===== src/rtl/ks_pkg.sv =====
// Shared definitions for the multi-word Kogge-Stone add/subtract sequencer.
package ks_pkg;

  // Width of one slice, fixed by the prefix adder datapath.
  localparam int SLICE_W = 16;

  // Sequencer states.
  typedef enum logic [1:0] {
    IDLE = 2'd0,
    RUN  = 2'd1,
    DONE = 2'd2
  } state_e;

  // Index width for a slice counter; at least one bit so WORDS=1 still has a register.
  function automatic int clog2(input int words);
    int w;
    w = 1;
    while ((1 << w) < words) begin
      w++;
    end
    return w;
  endfunction

endpackage


===== src/rtl/ks_add16_cin.sv =====
// 16-bit Kogge-Stone adder with carry-in, purely combinational.
// The carry-in is treated as an extra generate bit at position -1 (vector index 0)
// ahead of the operand bits, so the prefix tree yields every carry including cout.
module ks_add16_cin
  import ks_pkg::*;
(
  input  logic [SLICE_W-1:0] a_i,
  input  logic [SLICE_W-1:0] b_i,
  input  logic               cin_i,
  output logic [SLICE_W-1:0] sum_o,
  output logic               cout_o
);

  // Extended vector: index 0 is the carry-in, index k+1 is operand bit k.
  localparam int N  = SLICE_W + 1;
  localparam int LV = 5;  // ceil(log2(17)) prefix levels

  logic [N-1:0] g_sq;
  logic [N-1:0] p_sq;
  logic [N-1:0] g_pre;
  logic [N-1:0] p_pre;

  // Square cells: bitwise generate/propagate; the carry-in position never propagates.
  assign g_sq[0] = cin_i;
  assign p_sq[0] = 1'b0;
  generate
    for (genvar gi = 0; gi < SLICE_W; gi++) begin : g_square
      assign g_sq[gi+1] = a_i[gi] & b_i[gi];
      assign p_sq[gi+1] = a_i[gi] ^ b_i[gi];
    end
  endgenerate

  // Prefix tree: each level applies the circle cell (g,p) across distance 2^lv.
  // Positions whose span already reaches index 0 behave as triangle cells: their
  // group propagate is 0 because the carry-in position never propagates.
  always_comb begin
    g_pre = g_sq;
    p_pre = p_sq;
    for (int lv = 0; lv < LV; lv++) begin
      g_pre = g_pre | (p_pre & (g_pre << (1 << lv)));
      p_pre = p_pre & (p_pre << (1 << lv));
    end
  end

  // Carry into operand bit k is the group generate over [-1 .. k-1].
  assign sum_o  = p_sq[N-1:1] ^ g_pre[N-2:0];
  assign cout_o = g_pre[N-1];

endmodule


===== src/rtl/ks_multiword_add_seq.sv =====
// Multi-word add/subtract sequencer: streams WORDS 16-bit slices through a single
// Kogge-Stone slice adder, chaining the registered carry between slices.
module ks_multiword_add_seq
  import ks_pkg::*;
#(
  parameter int WORDS = 4
) (
  input  logic                       clk,
  input  logic                       rst_n,
  input  logic                       in_valid,
  output logic                       in_ready,
  input  logic [WORDS*SLICE_W-1:0]   in_a,
  input  logic [WORDS*SLICE_W-1:0]   in_b,
  input  logic                       in_sub,
  output logic                       out_valid,
  input  logic                       out_ready,
  output logic [WORDS*SLICE_W-1:0]   out_sum,
  output logic                       out_cout,
  output logic                       out_ovf,
  output logic                       busy
);

  localparam int SW = SLICE_W;
  localparam int TW = WORDS * SLICE_W;
  localparam int IW = clog2(WORDS);

  state_e          state_q;
  logic [TW-1:0]   op_a_q;
  logic [TW-1:0]   op_b_q;
  logic [TW-1:0]   sum_q;
  logic [TW-1:0]   sum_d;
  logic            carry_q;
  logic [IW-1:0]   idx_q;
  logic            in_ready_q;
  logic            out_valid_q;
  logic            out_cout_q;
  logic            out_ovf_q;
  logic            busy_q;

  logic [SW-1:0]   slice_a;
  logic [SW-1:0]   slice_b;
  logic [SW-1:0]   slice_s;
  logic            slice_cout;
  logic            last_slice;

  assign slice_a    = op_a_q[int'(idx_q)*SW +: SW];
  assign slice_b    = op_b_q[int'(idx_q)*SW +: SW];
  assign last_slice = (int'(idx_q) == WORDS - 1);

  ks_add16_cin u_add (
    .a_i    (slice_a),
    .b_i    (slice_b),
    .cin_i  (carry_q),
    .sum_o  (slice_s),
    .cout_o (slice_cout)
  );

  // Result register with the current slice merged in at position idx.
  always_comb begin
    sum_d = sum_q;
    sum_d[int'(idx_q)*SW +: SW] = slice_s;
  end

  // Sequencer FSM: capture, stream slices, then hold the result until consumed.
  // Flags are formed in the first DONE cycle from the registered carry and sum,
  // keeping the prefix-adder path out of the flag logic.
  always_ff @(posedge clk or negedge rst_n) begin
    if (!rst_n) begin
      state_q     <= IDLE;
      op_a_q      <= '0;
      op_b_q      <= '0;
      sum_q       <= '0;
      carry_q     <= 1'b0;
      idx_q       <= '0;
      in_ready_q  <= 1'b1;
      out_valid_q <= 1'b0;
      out_cout_q  <= 1'b0;
      out_ovf_q   <= 1'b0;
      busy_q      <= 1'b0;
    end else begin
      case (state_q)
        IDLE: begin
          if (in_valid && in_ready_q) begin
            op_a_q     <= in_a;
            op_b_q     <= in_sub ? ~in_b : in_b;
            carry_q    <= in_sub;
            idx_q      <= '0;
            in_ready_q <= 1'b0;
            busy_q     <= 1'b1;
            state_q    <= RUN;
          end
        end
        RUN: begin
          sum_q   <= sum_d;
          carry_q <= slice_cout;
          idx_q   <= idx_q + 1'b1;
          if (last_slice) begin
            state_q <= DONE;
          end
        end
        DONE: begin
          if (!out_valid_q) begin
            out_valid_q <= 1'b1;
            out_cout_q  <= carry_q;
            out_ovf_q   <= (op_a_q[TW-1] == op_b_q[TW-1]) && (sum_q[TW-1] != op_a_q[TW-1]);
          end else if (out_ready) begin
            out_valid_q <= 1'b0;
            in_ready_q  <= 1'b1;
            busy_q      <= 1'b0;
            state_q     <= IDLE;
          end
        end
        default: begin
          state_q <= IDLE;
        end
      endcase
    end
  end

  assign in_ready  = in_ready_q;
  assign out_valid = out_valid_q;
  assign out_sum   = sum_q;
  assign out_cout  = out_cout_q;
  assign out_ovf   = out_ovf_q;
  assign busy      = busy_q;

endmodule


===== config.mk =====
export PLATFORM = asap7
export DESIGN_NAME = ks_multiword_add_seq
export DESIGN_NICKNAME = d
export VERILOG_FILES = /design/src/rtl/ks_pkg.sv /design/src/rtl/ks_add16_cin.sv /design/src/rtl/ks_multiword_add_seq.sv
export SDC_FILE = /design/constraint.sdc
export NUM_CORES = 1
export LEC_CHECK = 0
export ABC_CLOCK_PERIOD_IN_PS = 800
export BUFFER_PORTS_ARGS = -buffer_cell BUFx3_ASAP7_75t_R
export CAP_MARGIN = 20
export CORE_UTILIZATION = 45
export CORNER = TC
export DETAILED_ROUTE_END_ITERATION = 12
export PLACE_DENSITY_LB_ADDON = 0.15
export SYNTH_ARGS = -nofsm -noshare
export SYNTH_HDL_FRONTEND = slang
export SYNTH_SLANG_ARGS = --single-unit

===== constraint.sdc =====
# times in ps, capacitances in fF
create_clock -name clk -period 800 [get_ports clk]
set_input_delay 40 -clock clk [delete_from_list [all_inputs] [get_ports clk]]
set_output_delay 40 -clock clk [all_outputs]
set_load 5 [all_outputs]

# Yosys cells after proc, flatten, opt, wreduce, memory -nomap -nowiden
# Index checks and enable logic that the tools add are counted.
# classes
n_eq_ne	9
shifts	4
muxes	21
n_bitwise	49
n_addsub	2
n_reduce_logical	10
# op_table
cell	count
$and 17x17->17	9
$shiftx 64x7->16	2
$or 17x17->17	5
$bwmux 64	1
$mux 64	1
$not 64->64	1
$shift 16x33->64 const A	1
$shiftx 16x33->64	1
$neg 6->33	1
$and 1x1->1	16
$xor 1x1->1	16
$xor 16x16->16	1
$mux 2	5
$mux 1	9
$ne 2x2->1 const B	4
$reduce_and 4->1	2
$pmux 1 s2	3
$pmux 2 s3	1
$reduce_and 2->1	3
$eq 2x1->1 const B	2
$pmux 2 s2	1
$reduce_bool 2->1	2
$add 2x1->2 const B	1
$eq 2x2->1 const B	1
5 further kinds	6
# word_totals
regBits	202
out_inout_bits	69
elab_cells	106
in_bits	133

# Longest topological paths before layout
# Gate-level depths: netlist of run 1.
# depth
depth_word	15
depth_mapped	13
depth_no_buf	11

# Hierarchy
# From an unflattened synthesis of run 1, not the netlist that was laid out.
# unflattened
hier_cells	1150
area_unflattened_um2	165.016
# by_module_without_submodules
module	instances	seq_area_each_um2	cells_each	area_per_inst_um2
ks_multiword_add_seq	1	76.574	1037	151.384
ks_add16_cin	1	0.000	113	13.632

# Worst setup path before layout of run 1
# OpenSTA, ideal clock, no wires.
# synth_path
path_type	register to register
startpoint	reg idx_q[1]
endpoint	reg sum_q[29], in the netlist out_sum[29]
setup_slack_ps	376.4
path_buffers	1
path_stages_with_launch	13
t_required_ps	781.2
t_arrival_ps	404.8
synth_period_minus_slack_ps	423.6
setup_time_ps	18.8
path_cell_list	DFFASRHQNx1 INVx1 BUFx2 OA211x2 NOR2x1 FAx1 OR3x1 AND4x1 AO211x2 AO31x2 AO31x2 XOR2x2 OA21x2
# synth_between
elab_chain_cells	14
word_cells_on_any_way	52
cone_classes	add/sub: 1; shift: 4; mux: 1; bitwise: 46
# synth_lines
element	line_no	source
start, declared	ks_multiword_add_seq.sv:33	logic [IW-1:0] idx_q;
start signal, assigned	ks_multiword_add_seq.sv:96	idx_q <= idx_q + 1'b1;
$shiftx 64x7->16, on equally long branches	ks_multiword_add_seq.sv:46, ks_multiword_add_seq.sv:47	
$xor 1x1->1	ks_add16_cin.sv:29	assign p_sq[gi+1] = a_i[gi] ^ b_i[gi];
$and 17x17->17	ks_add16_cin.sv:40	g_pre = g_pre | (p_pre & (g_pre << (1 << lv)));
$or 17x17->17	ks_add16_cin.sv:40	
$and 17x17->17	ks_add16_cin.sv:40	
$or 17x17->17	ks_add16_cin.sv:40	
$and 17x17->17	ks_add16_cin.sv:40	
$or 17x17->17	ks_add16_cin.sv:40	
$and 17x17->17	ks_add16_cin.sv:40	
$or 17x17->17 (2 in a row)	ks_add16_cin.sv:40	
$xor 16x16->16	ks_add16_cin.sv:46	assign sum_o = p_sq[N-1:1] ^ g_pre[N-2:0];
$shiftx 16x33->64	ks_multiword_add_seq.sv:61	sum_d[int'(idx_q)*SW +: SW] = slice_s;
$bwmux 64 (*)	ks_multiword_add_seq.sv:61	
end signal, assigned	ks_multiword_add_seq.sv:94	sum_q <= sum_d;
end, declared	ks_multiword_add_seq.sv:30	logic [TW-1:0] sum_q;
# Every way passes the cells marked *; elsewhere a longest branch is shown, timed or not.
# A chain may end at the register's enable or synchronous reset.

# Final worst setup path of run 1
# layout_path
startpoint	reg idx_q[1]
endpoint	reg sum_q[13], in the netlist out_sum[13]
# The elaborated chain is that of the path after synthesis.

==> impl_metrics.env, run 1 <==
export IMPL_irDropWorstVdd_uv=3910
export IMPL_fin_crit_ps=509
export IMPL_n_antenna_cell=0
export IMPL_fp_dieW_um=21.7
export IMPL_tightest_slew_ps=272
export IMPL_path_clk_slew_ps=15
export IMPL_grt_max_degree=172
export IMPL_whs_ps=5.36
export IMPL_finalSetupTns_ps=0
export IMPL_cp_max_fo=49
export IMPL_area_delta_synth_final_pct=32.1
export IMPL_routed_wl_um=4150
export IMPL_rows=72
export IMPL_cts_buffers=26
export IMPL_cp_buffers_inverters=1
export IMPL_rsz0062_at_grt="no"
export IMPL_critPathMaxStageDelay_ps=88
export IMPL_hp_class="in -> reg"
export IMPL_cp_required_ps=879
export IMPL_clockBufferDepth=3
export IMPL_hold_viol=0
export IMPL_ys_flop_type="DFFASRHQNx1"
export IMPL_clock_sinks=202
export IMPL_crit_top_cell="AO31x2"
export IMPL_cp_slowest_cell="OA211x2"
export IMPL_nNetsFinal=2006
export IMPL_synth_seq_cells=202
export IMPL_post_cts_resized=0
export IMPL_ys_seq_area_frac=0.438
export IMPL_cts_tree="built"
export IMPL_initial_core_util=0.457
export IMPL_ios=202
export IMPL_fmax_ghz=1.97
export IMPL_root_buffer="BUFx4"
export IMPL_cap_violations=0
export IMPL_die_h_um=21.7
export IMPL_drive_above_1_share=0.511
export IMPL_dieArea_um2=471
export IMPL_cts_setup_buffers=0
export IMPL_setup_viol=0
export IMPL_power_density_nw_per_um2=10600
export IMPL_worstPathArrival_ps=587
export IMPL_slew_violations=0
export IMPL_syn_area_per_cell_um2=0.147
export IMPL_antenna_left=0
export IMPL_dr_first_iter_drc_count=302
export IMPL_status="finished clean"
export IMPL_syn_area_um2=175
export IMPL_routedWlPerCell_um=2.04
export IMPL_clock_skew_ps=6.44
export IMPL_setup_worst_path_start_class="flip-flop"
export IMPL_route_detailed_drc=0
export IMPL_vias=13300
export IMPL_cts_hold_buffers=300
export IMPL_htreeDepth=1
export IMPL_first_pass_iters=4
export IMPL_leakage_uw=0.161
export IMPL_coreArea_um2=382
export IMPL_place_port_buffers=201
export IMPL_clock_latency_ps=98
export IMPL_path_cells="INVx2 > OA211x2 > NOR2x1 > FAx1 > OR3x1 > AND4x1 > AO211x2 > AO31x2 > AO31x2 > XOR2x2 > OA21x2"
export IMPL_min_period_over_period=0.636
export IMPL_path_class="reg -> reg"
export IMPL_ys_warn_count=1
export IMPL_viasPerCell=6.56
export IMPL_grt_pass1_wl_um=6480
export IMPL_cpLargestDelayFamily="compound AO/OA/AOI/OAI gates"
export IMPL_ys_types=40
export IMPL_syn_inst=1188
export IMPL_overflow=0
export IMPL_gp_congestion=0.553
export IMPL_grt_total_usage=0.105
export IMPL_first_global_vias=12300
export IMPL_synthArstFlopShare=1.00
export IMPL_slew_headroom=0.151
export IMPL_hpwl_um=2860
export IMPL_critical_path_endpoint_type="flip-flop"
## area by class of cell
class                   instances  area [µm²]
fillers                      1990         151
multi-input cells             786        86.5
flip-flops and latches        202        76.6
repair buffers                532        42.6
tie cells                     202        8.84
clock buffers                  46        6.66
inverters                     122        5.38
well taps                     144        4.20
## sequential cells by signal, indices dropped and copies added (netlist names)
register   count
idx_q          2
out_cout       1
carry_q        1
out_sum       64
state_q        2
in_ready       1
op_b_q        64
out_ovf        1
out_valid      1
op_a_q        64
busy           1
## cells in the final DEF, fill, tap and decap left out, types with 15 or more instances in the layout
cell and n:
XOR2x2 70, BUFx8 29, NOR2x1 48, DFFASRHQNx1 202, OA211x2 37, BUFx3 204
BUFx2 333, AND2x2 66, AO211x2 23, TIEHIx1 202, AO21x1 132, OA21x2 133
NAND2x1 144, XNOR2x2 16, INVx1 120, OR2x2 15
## cell usage after synthesis (2+ instances only)
library cell / count / area share
DFFASRHQNx1: 202 / 0.44
NAND2x1: 144 / 0.072
OA21x2: 133 / 0.078
AO21x1: 132 / 0.066
INVx1: 121 / 0.030
XOR2x2: 70 / 0.064
AND2x2: 66 / 0.033
BUFx2: 65 / 0.027
NOR2x1: 48 / 0.024
OA211x2: 37 / 0.025
AO211x2: 23 / 0.031
XNOR2x2: 16 / 0.015
OR2x2: 15 / 0.0075
AOI211x1: 13 / 0.013
AOI21x1: 13 / 0.0087
MAJx2: 12 / 0.0090
OR3x1: 9 / 0.0045
AND3x1: 7 / 0.0035
AO221x1: 7 / 0.0058
OAI21x1: 7 / 0.0047
AOI22x1: 6 / 0.0050
BUFx3: 6 / 0.0030
AO31x2: 5 / 0.0067
OR4x1: 5 / 0.0029
AND4x1: 4 / 0.0023
OA31x2: 4 / 0.0050
BUFx4f: 3 / 0.0020
BUFx6f: 2 / 0.0017
OA22x2: 2 / 0.0017
## worst register-to-register path: cells and delay by family (launching register included)
kind / cells / stage delay [ps]
AO/OA/AOI/OAI: 5 / 203
XOR/XNOR: 1 / 38
adder cells (fa/ha/maj): 1 / 33
buffers and inverters: 1 / 70
flip-flops: 1 / 67
AND/OR/NAND/NOR: 3 / 79
## cells by family (layout without fill, tap and decap cells)
logic type,after synthesis,count (layout),synth area share
compound gates,385,385,0.253
simple gates,301,301,0.153
flops,202,202,0.438
buf+inv,199,700,0.0660
xor+xnor,87,87,0.0800
fa+ha+maj,13,13,0.0102
other cells,1,202,0.000250
## report_power, final
group / total [µW] / switching [µW] / internal [µW] / leakage, µW
Clock: 259 / 105 / 153 / 0.00871
Sequential: 619 / 102 / 518 / 0.0365
Combinational: 1570 / 792 / 780 / 0.116
## through the flow
stage          instance area [µm²]  power, µW  utilization  cells  setup WS, ps
6_report                       231       2450        0.604   2034           291
5_1_grt                        231       2540        0.604   2034           272
4_1_cts                        229       2450        0.599   2012           296
3_5_place_dp                   200       2120        0.524   1666           296
3_3_place_gp                   200       2110        0.524   1666           304
2_1_floorplan                  183       1870            -   1389           376
## worst paths after layout
kind                       slack, ps                  from  cells after the start                      end
max in group asynchronous        684                 rst_n                      5  out_sum[40]$_DFFE_PN0P_
min reg2reg                       61   out_ovf$_DFFE_PN0P_                      1      out_ovf$_DFFE_PN0P_
max                              291  idx_q[1]$_DFFE_PN0P_                     11  out_sum[13]$_DFFE_PN0P_
min in group asynchronous          7                 rst_n                      5   op_a_q[13]$_DFFE_PN0P_
max reg2reg                      291  idx_q[1]$_DFFE_PN0P_                     11  out_sum[13]$_DFFE_PN0P_
min                                5              in_b[56]                      4   op_b_q[56]$_DFFE_PN0P_
## routing by layer
layer,vias to the layer above,wire length [µm],track usage
M1,5092,-,-
M2,7361,1610,0.249
M3,749,2050,0.216
M4,144,335,0.0206
M5,0,151,0.0249
M6,0,0,0
M7,-,0,0
No activity file was read; power rests on OpenSTA's default activity.
==> run 2, diff against run 1 <==
--- a/config.mk
+++ b/config.mk
@@ -5,7 +5,7 @@
 export SDC_FILE = /design/constraint.sdc
 export NUM_CORES = 1
 export LEC_CHECK = 0
-export ABC_CLOCK_PERIOD_IN_PS = 800
+export ABC_CLOCK_PERIOD_IN_PS = 430
 export BUFFER_PORTS_ARGS = -buffer_cell BUFx3_ASAP7_75t_R
 export CAP_MARGIN = 20
 export CORE_UTILIZATION = 45
==> constraint.sdc (replaced) <==
# times in ps, capacitances in fF
create_clock -name clk -period 430 [get_ports clk]
set_input_delay 21.5 -clock clk [delete_from_list [all_inputs] [get_ports clk]]
set_output_delay 21.5 -clock clk [all_outputs]
set_load 5 [all_outputs]
==> run 2 against run 1 <==
  * Global-route usage grew 0.11 points
  * Die area is the same
  * Setup slack lost 290 ps
  * First-iteration DRC count grew 9.9%
  * Clock skew grew 1.5 ps
  * Combinational power grew 98%
  * Sequential power grew 87%
  * Register-to-register slack lost 290 ps
  * Via count grew 5.1%
  * Largest cell class unchanged
  * Largest power group unchanged
==> impl_metrics.env, run 2 (synthesis results as in run 1) <==
export IMPL_setup_viol=0
export IMPL_root_buffer="BUFx4"
export IMPL_nNetsFinal=2177
export IMPL_fin_crit_ps=427
export IMPL_irDropWorstVdd_uv=7700
export IMPL_worstRegToRegCells=11
export IMPL_clock_skew_ps=7.95
export IMPL_rows=72
export IMPL_fillers=1941
export IMPL_htreeDepth=1
export IMPL_place_port_buffers=201
export IMPL_first_pass_iters=4
export IMPL_hpwl_um=3010
export IMPL_grt_pass1_wl_um=6520
export IMPL_critical_path_endpoint_type="flip-flop"
export IMPL_cts_tree="built"
export IMPL_cap_violations=0
export IMPL_cpLargestDelayFamily="compound AO/OA/AOI/OAI gates"
export IMPL_utilization=0.643
export IMPL_fmax_ghz=2.34
export IMPL_fp_dieW_um=21.7
export IMPL_coreArea_um2=382
export IMPL_ios=202
export IMPL_route_m3_wl_um=2250
export IMPL_tightest_slew_ps=313
export IMPL_routed_wl_um=4360
export IMPL_critPathMaxStageDelay_ps=73
export IMPL_clock_latency_ps=98
export IMPL_rsz0062_at_grt="yes"
export IMPL_power_density_nw_per_um2=19400
export IMPL_first_global_vias=12600
export IMPL_final_cell_mix="466 x BUFx2, 221 x BUFx3, 202 x DFFASRHQNx1, 202 x TIEHIx1, 143 x NAND2x1"
export IMPL_die_h_um=21.7
export IMPL_path_class="reg -> reg"
export IMPL_route_detailed_drc=0
export IMPL_overflow=0
export IMPL_clockBufferDepth=3
export IMPL_finalPower_uw=4780
export IMPL_status="finished clean"
export IMPL_worstPathArrival_ps=504
export IMPL_dieArea_um2=471
export IMPL_vias=14000
export IMPL_path_cells="BUFx6f > BUFx6f > AND2x2 > AO211x2 > OA211x2 > OA22x2 > OA211x2 > OA21x2 > NOR2x1 > XNOR2x1 > OA21x2"
export IMPL_cp_max_fo=15
export IMPL_cp_num_cells=11
export IMPL_initial_core_util=0.457
export IMPL_area_delta_synth_final_pct=40.8
export IMPL_setup_worst_path_start_class="flip-flop"
export IMPL_layout_cells_most_common="BUFx2"
export IMPL_hp_class="in -> reg"
export IMPL_hold_viol=0
export IMPL_drive_above_1_share=0.554
export IMPL_gp_congestion=0.573
export IMPL_dr_first_iter_drc_count=332
export IMPL_routedWlPerCell_um=1.98
export IMPL_n_antenna_cell=0
export IMPL_slew_headroom=0.0218
export IMPL_leakage_uw=0.178
export IMPL_min_period_over_period=0.994
export IMPL_slew_violations=0
export IMPL_grt_max_degree=105
export IMPL_path_clk_slew_ps=16
export IMPL_cp_buffers_inverters=2
export IMPL_cts_buffers=25
export IMPL_clock_sinks=202
export IMPL_drt_m2_wl_um=1630
export IMPL_antenna_left=0
export IMPL_viasPerCell=6.36
export IMPL_m4WireLength_um=332
export IMPL_cp_required_ps=507
export IMPL_grt_total_usage=0.106
export IMPL_r2r_setup_slack_ps=3
export IMPL_hold_depth=5
export IMPL_cp_slowest_cell="DFFASRHQNx1"
[run 2: final cells by class]
class                      instances  area [µm²]  area share
inverter                         122        5.39      0.0219
clock inverter                     2       0.146    0.000593
clock buffer                      44        6.98      0.0284
sequential                       202        76.6       0.311
timing repair buffer             704        56.9       0.232
tie                              202        8.84      0.0359
multi-input combinational        786        86.8       0.353
tap                              144        4.20      0.0171
[run 2: what timing repair did]
action / CTS / global route
hold buffers: 348 / 112
hold endpoints to repair: 193 / 93
setup endpoints to repair: 0 / 33
setup buffers: 0 / 7
[run 2: power by group]
group	total, µW	internal, µW	switching, µW
Combinational	3110	1580	1530
Clock	511	308	203
Sequential	1160	962	197
Total	4780	2850	1930
[run 2: path summary, 6_finish.rpt]
path	from	endpoint
max in group asynchronous	rst_n	op_b_q[32]$_DFFE_PN0P_
min in group asynchronous	rst_n	carry_q$_DFFE_PN0P_
hold / removal	in_b[63]	op_b_q[63]$_DFFE_PN0P_
setup / recovery	idx_q[0]$_DFFE_PN0P_	out_sum[12]$_DFFE_PN0P_
setup reg to reg	idx_q[0]$_DFFE_PN0P_	out_sum[12]$_DFFE_PN0P_
hold reg to reg	out_ovf$_DFFE_PN0P_	out_ovf$_DFFE_PN0P_
[run 2: stage by stage]
step	instance area [µm²]	std cells	hold slack, ps	setup slack [ps]	setup TNS, ps
6_report	246	2206	5.68	2.77	0
5_1_grt	246	2206	1.08	-5.18	-42.5
4_1_cts	236	2086	-32.8	0.280	0
3_5_place_dp	204	1692	42.7	2.00	0
3_3_place_gp	204	1692	43.7	7.54	0
2_1_floorplan	183	1389	-5.17	6.37	0
[run 2: worst min-delay path, delay by kind of cell]
family          cells  cell delay [ps]
buf+inv             3               47
xor+xnor            1               27
compound gates      1               23
[run 2: routing by layer]
| metal | up-vias | track usage | part of all wire |
|---|---|---|---|
| M3 | 747 | 0.224 | 0.52 |
| M4 | 139 | 0.0218 | 0.076 |
| M6 | 0 | 0 | 0 |
| M5 | 0 | 0.0224 | 0.033 |
| M1 | 5433 | - | - |
| M7 | - | 0 | 0 |
| M2 | 7713 | 0.246 | 0.37 |
==> run 3, diff against run 2 <==
--- a/config.mk
+++ b/config.mk
@@ -11,7 +11,10 @@
 export CORE_UTILIZATION = 45
 export CORNER = TC
 export DETAILED_ROUTE_END_ITERATION = 12
+export HOLD_SLACK_MARGIN = 5.0
 export PLACE_DENSITY_LB_ADDON = 0.15
 export SYNTH_ARGS = -nofsm -noshare
 export SYNTH_HDL_FRONTEND = slang
+export SYNTH_HIERARCHICAL = 1
+export SYNTH_MINIMUM_KEEP_SIZE = 0
 export SYNTH_SLANG_ARGS = --single-unit
==> run 3 against run 2 <==
  * The flow now finishes with violations (negative setup slack)
  * Sequential power down 66%
  * Setup slack lost 10 ps
  * Final area shrank 4.5%
  * Largest power group is now the clock network
==> impl_metrics.env, run 3 <==
export IMPL_synth_top_cell_area_share=0.464
export IMPL_p_sw_frac=0.275
export IMPL_hold_depth=6
export IMPL_irDropWorstVdd_uv=1890
export IMPL_layout_setup_ws_ps=-7.47
export IMPL_dr_first_iter_drc_count=368
export IMPL_route_detailed_drc=0
export IMPL_initial_core_util=0.457
export IMPL_place_port_buffers=201
export IMPL_layout_cells_most_common="BUFx2"
export IMPL_cts_tree="built"
export IMPL_clockBufferDepth=3
export IMPL_hp_class="in -> reg"
export IMPL_r2r_setup_slack_ps=-7
export IMPL_path_clk_slew_ps=16
export IMPL_slew_headroom=0.317
export IMPL_rsz0062_at_grt="yes"
export IMPL_finalPower_uw=1080
export IMPL_power_density_nw_per_um2=4600
export IMPL_first_pass_iters=4
export IMPL_syn_area_um2=165
export IMPL_fp_dieW_um=21.1
export IMPL_clock_skew_ps=8.19
export IMPL_root_buffer="BUFx4"
export IMPL_finalSetupTns_ps=-37.0
export IMPL_fmax_ghz=2.29
export IMPL_ys_seq_area_frac=0.464
export IMPL_routedWlPerCell_um=1.89
export IMPL_p_switching_uw=297
export IMPL_n_antenna_cell=0
export IMPL_synth_most_common_cell="DFFASRHQNx1"
export IMPL_syn_area_per_cell_um2=0.143
export IMPL_synthArstFlopShare=1.00
export IMPL_r2r_start="idx_q[0]$_DFFE_PN0P_"
export IMPL_routed_wl_um=4100
export IMPL_drive_above_1_share=0.519
export IMPL_coreArea_um2=361
export IMPL_startpoint="idx_q[0]$_DFFE_PN0P_"
export IMPL_whs_ps=8.46
export IMPL_gp_congestion=0.590
export IMPL_cp_required_ps=509
export IMPL_power_clock_fraction=0.430
export IMPL_nNetsFinal=2140
export IMPL_clock_sinks=202
export IMPL_htreeDepth=1
export IMPL_rows=70
export IMPL_setup_viol=12
export IMPL_utilization=0.650
export IMPL_antenna_left=0
export IMPL_vias=13400
export IMPL_critical_path_endpoint_type="flip-flop"
export IMPL_hpwl_um=2720
export IMPL_fin_crit_ps=437
export IMPL_worstRegToRegCells=12
export IMPL_dpl_cell_area_um2=196
export IMPL_p_int_uw=783
export IMPL_grt_max_degree=81
export IMPL_worstPathArrival_ps=516
export IMPL_ys_flop_type="DFFASRHQNx1"
export IMPL_pwr_share_seq=0.364
export IMPL_cp_max_fo=17
export IMPL_path_class="reg -> reg"
export IMPL_syn_inst=1150
export IMPL_ys_types=36
export IMPL_grt_total_usage=0.105
export IMPL_clock_latency_ps=99
export IMPL_synth_area_leader_cell="DFFASRHQNx1"
export IMPL_power_frac_comb=0.205
export IMPL_min_period_over_period=1.02
export IMPL_viasPerCell=6.20
export IMPL_first_global_vias=12200
export IMPL_leakage_uw=0.217
export IMPL_grt_pass1_wl_um=6170
export IMPL_tightest_slew_ps=219
export IMPL_hp_start="in_a[55]"
export IMPL_cap_violations=0
export IMPL_synth_cells_most_frequent="202 x DFFASRHQNx1, 176 x AO21x1, 127 x INVx1"
export IMPL_hold_viol=0
export IMPL_area_delta_synth_final_pct=42.2
export IMPL_final_cell_mix="442 x BUFx2, 244 x BUFx3, 202 x DFFASRHQNx1, 202 x TIEHIx1, 169 x AO21x1"
export IMPL_fin_area_um2=235
export IMPL_setup_worst_path_start_class="flip-flop"
export IMPL_cts_buffers=25
export IMPL_synth_area_leaders="DFFASRHQNx1 46%, AO21x1 9.3%, XOR2x2 6.7%"
export IMPL_overflow=0
export IMPL_fillers=1868
export IMPL_violations="negative setup slack"
export IMPL_synth_seq_cells=202
export IMPL_worstHoldEndpoint="op_a_q[55]$_DFFE_PN0P_"
export IMPL_ys_warn_count=33
export IMPL_r2r_end="out_sum[47]$_DFFE_PN0P_"
export IMPL_die_h_um=21.1
export IMPL_status="finished with violations"
export IMPL_ios=202
export IMPL_dieArea_um2=447
export IMPL_slew_violations=0
-- run 3: changes by cell type after synthesis, sizes merged, moves of 6 or more --
cell / change
AOI21: -9
BUF: -7
OA21: -50
OAI21: +11
AOI22: -6
AND2: -13
NOR2: +51
AO21: +45
AOI211: -12
INV: +7
NAND2: -27
AO211: -22
-- run 3: logic make-up after synthesis --
| kind of cell | share of synthesized area |
|---|---|
| compound gates | 0.195 |
| xor+xnor | 0.0908 |
| flops | 0.464 |
| fa+ha+maj | 0.0148 |
| buf+inv | 0.0694 |
| other cells | 0.000265 |
| simple gates | 0.165 |
-- run 3: routing by layer --
layer	share of wire	GRT usage	routed length, µm	vias up
M1	-	-	-	5194
M2	0.38	0.251	1550	7240
M3	0.49	0.213	2030	808
M4	0.085	0.0237	348	157
M5	0.040	0.0264	165	4
M6	0	0	0	0
M7	0	0	0	-
-- run 3: how the worst max path moves through the flow --
stage / slack [ps] / cells past startpoint / end
floorplan: 0.07 / 14 / carry_q$_DFFE_PN0P_
global placement: -5 / 12 / out_sum[47]$_DFFE_PN0P_
detailed placement: -6 / 12 / out_sum[47]$_DFFE_PN0P_
CTS: -3 / 12 / out_sum[47]$_DFFE_PN0P_
global route: -22 / 12 / out_sum[44]$_DFFE_PN0P_
finish: -7 / 12 / out_sum[47]$_DFFE_PN0P_
-- run 3: what timing repair did --
action | 4_1_cts | 5_1_grt
endpoints found under the setup margin | 9 | 38
pin swaps | 0 | 2
setup buffers | 1 | 0
hold buffers | 346 | 90
gates cloned | 0 | 1
hold endpoints to repair | 210 | 56
-- run 3: final cells by class --
class | count | area, µm² | share of cell area
Timing Repair Buffer | 698 | 56.1 | 0.239
Clock buffer | 40 | 6.09 | 0.0260
Multi-Input combinational cell | 748 | 77.2 | 0.329
Sequential cell | 202 | 76.6 | 0.326
Clock inverter | 2 | 0.146 | 0.000621
Inverter | 129 | 5.70 | 0.0243
Tap cell | 140 | 4.08 | 0.0174
Tie cell | 202 | 8.84 | 0.0376
-- run 3: worst max-delay path: stages, from the launching register on --
cell	delay, ps
DFFASRHQNx1	73
BUFx6f	32
BUFx12f	25
NAND2x2	9
OA211x2	35
AO21x2	31
XOR2x1	33
AND2x2	30
AO21x1	20
AO21x2	30
AO221x1	32
XOR2x2	38
OA21x2	23
-- run 3: power by group through the flow --
stage | Combinational [µW] | Clock, µW | Sequential, µW
2_1_floorplan | 95.4 | 0 | 401
3_3_place_gp | 152 | 0 | 402
3_5_place_dp | 153 | 0 | 402
4_1_cts | 203 | 467 | 394
5_1_grt | 232 | 486 | 394
6_report | 222 | 465 | 393
-- run 3: through the flow --
stage / setup slack [ps] / cells
global route: -21.6 / 2161
finish: -7.47 / 2161
floorplan: 0.0704 / 1351
CTS: -3.18 / 2070
global placement: -4.63 / 1681
detailed placement: -6.38 / 1681
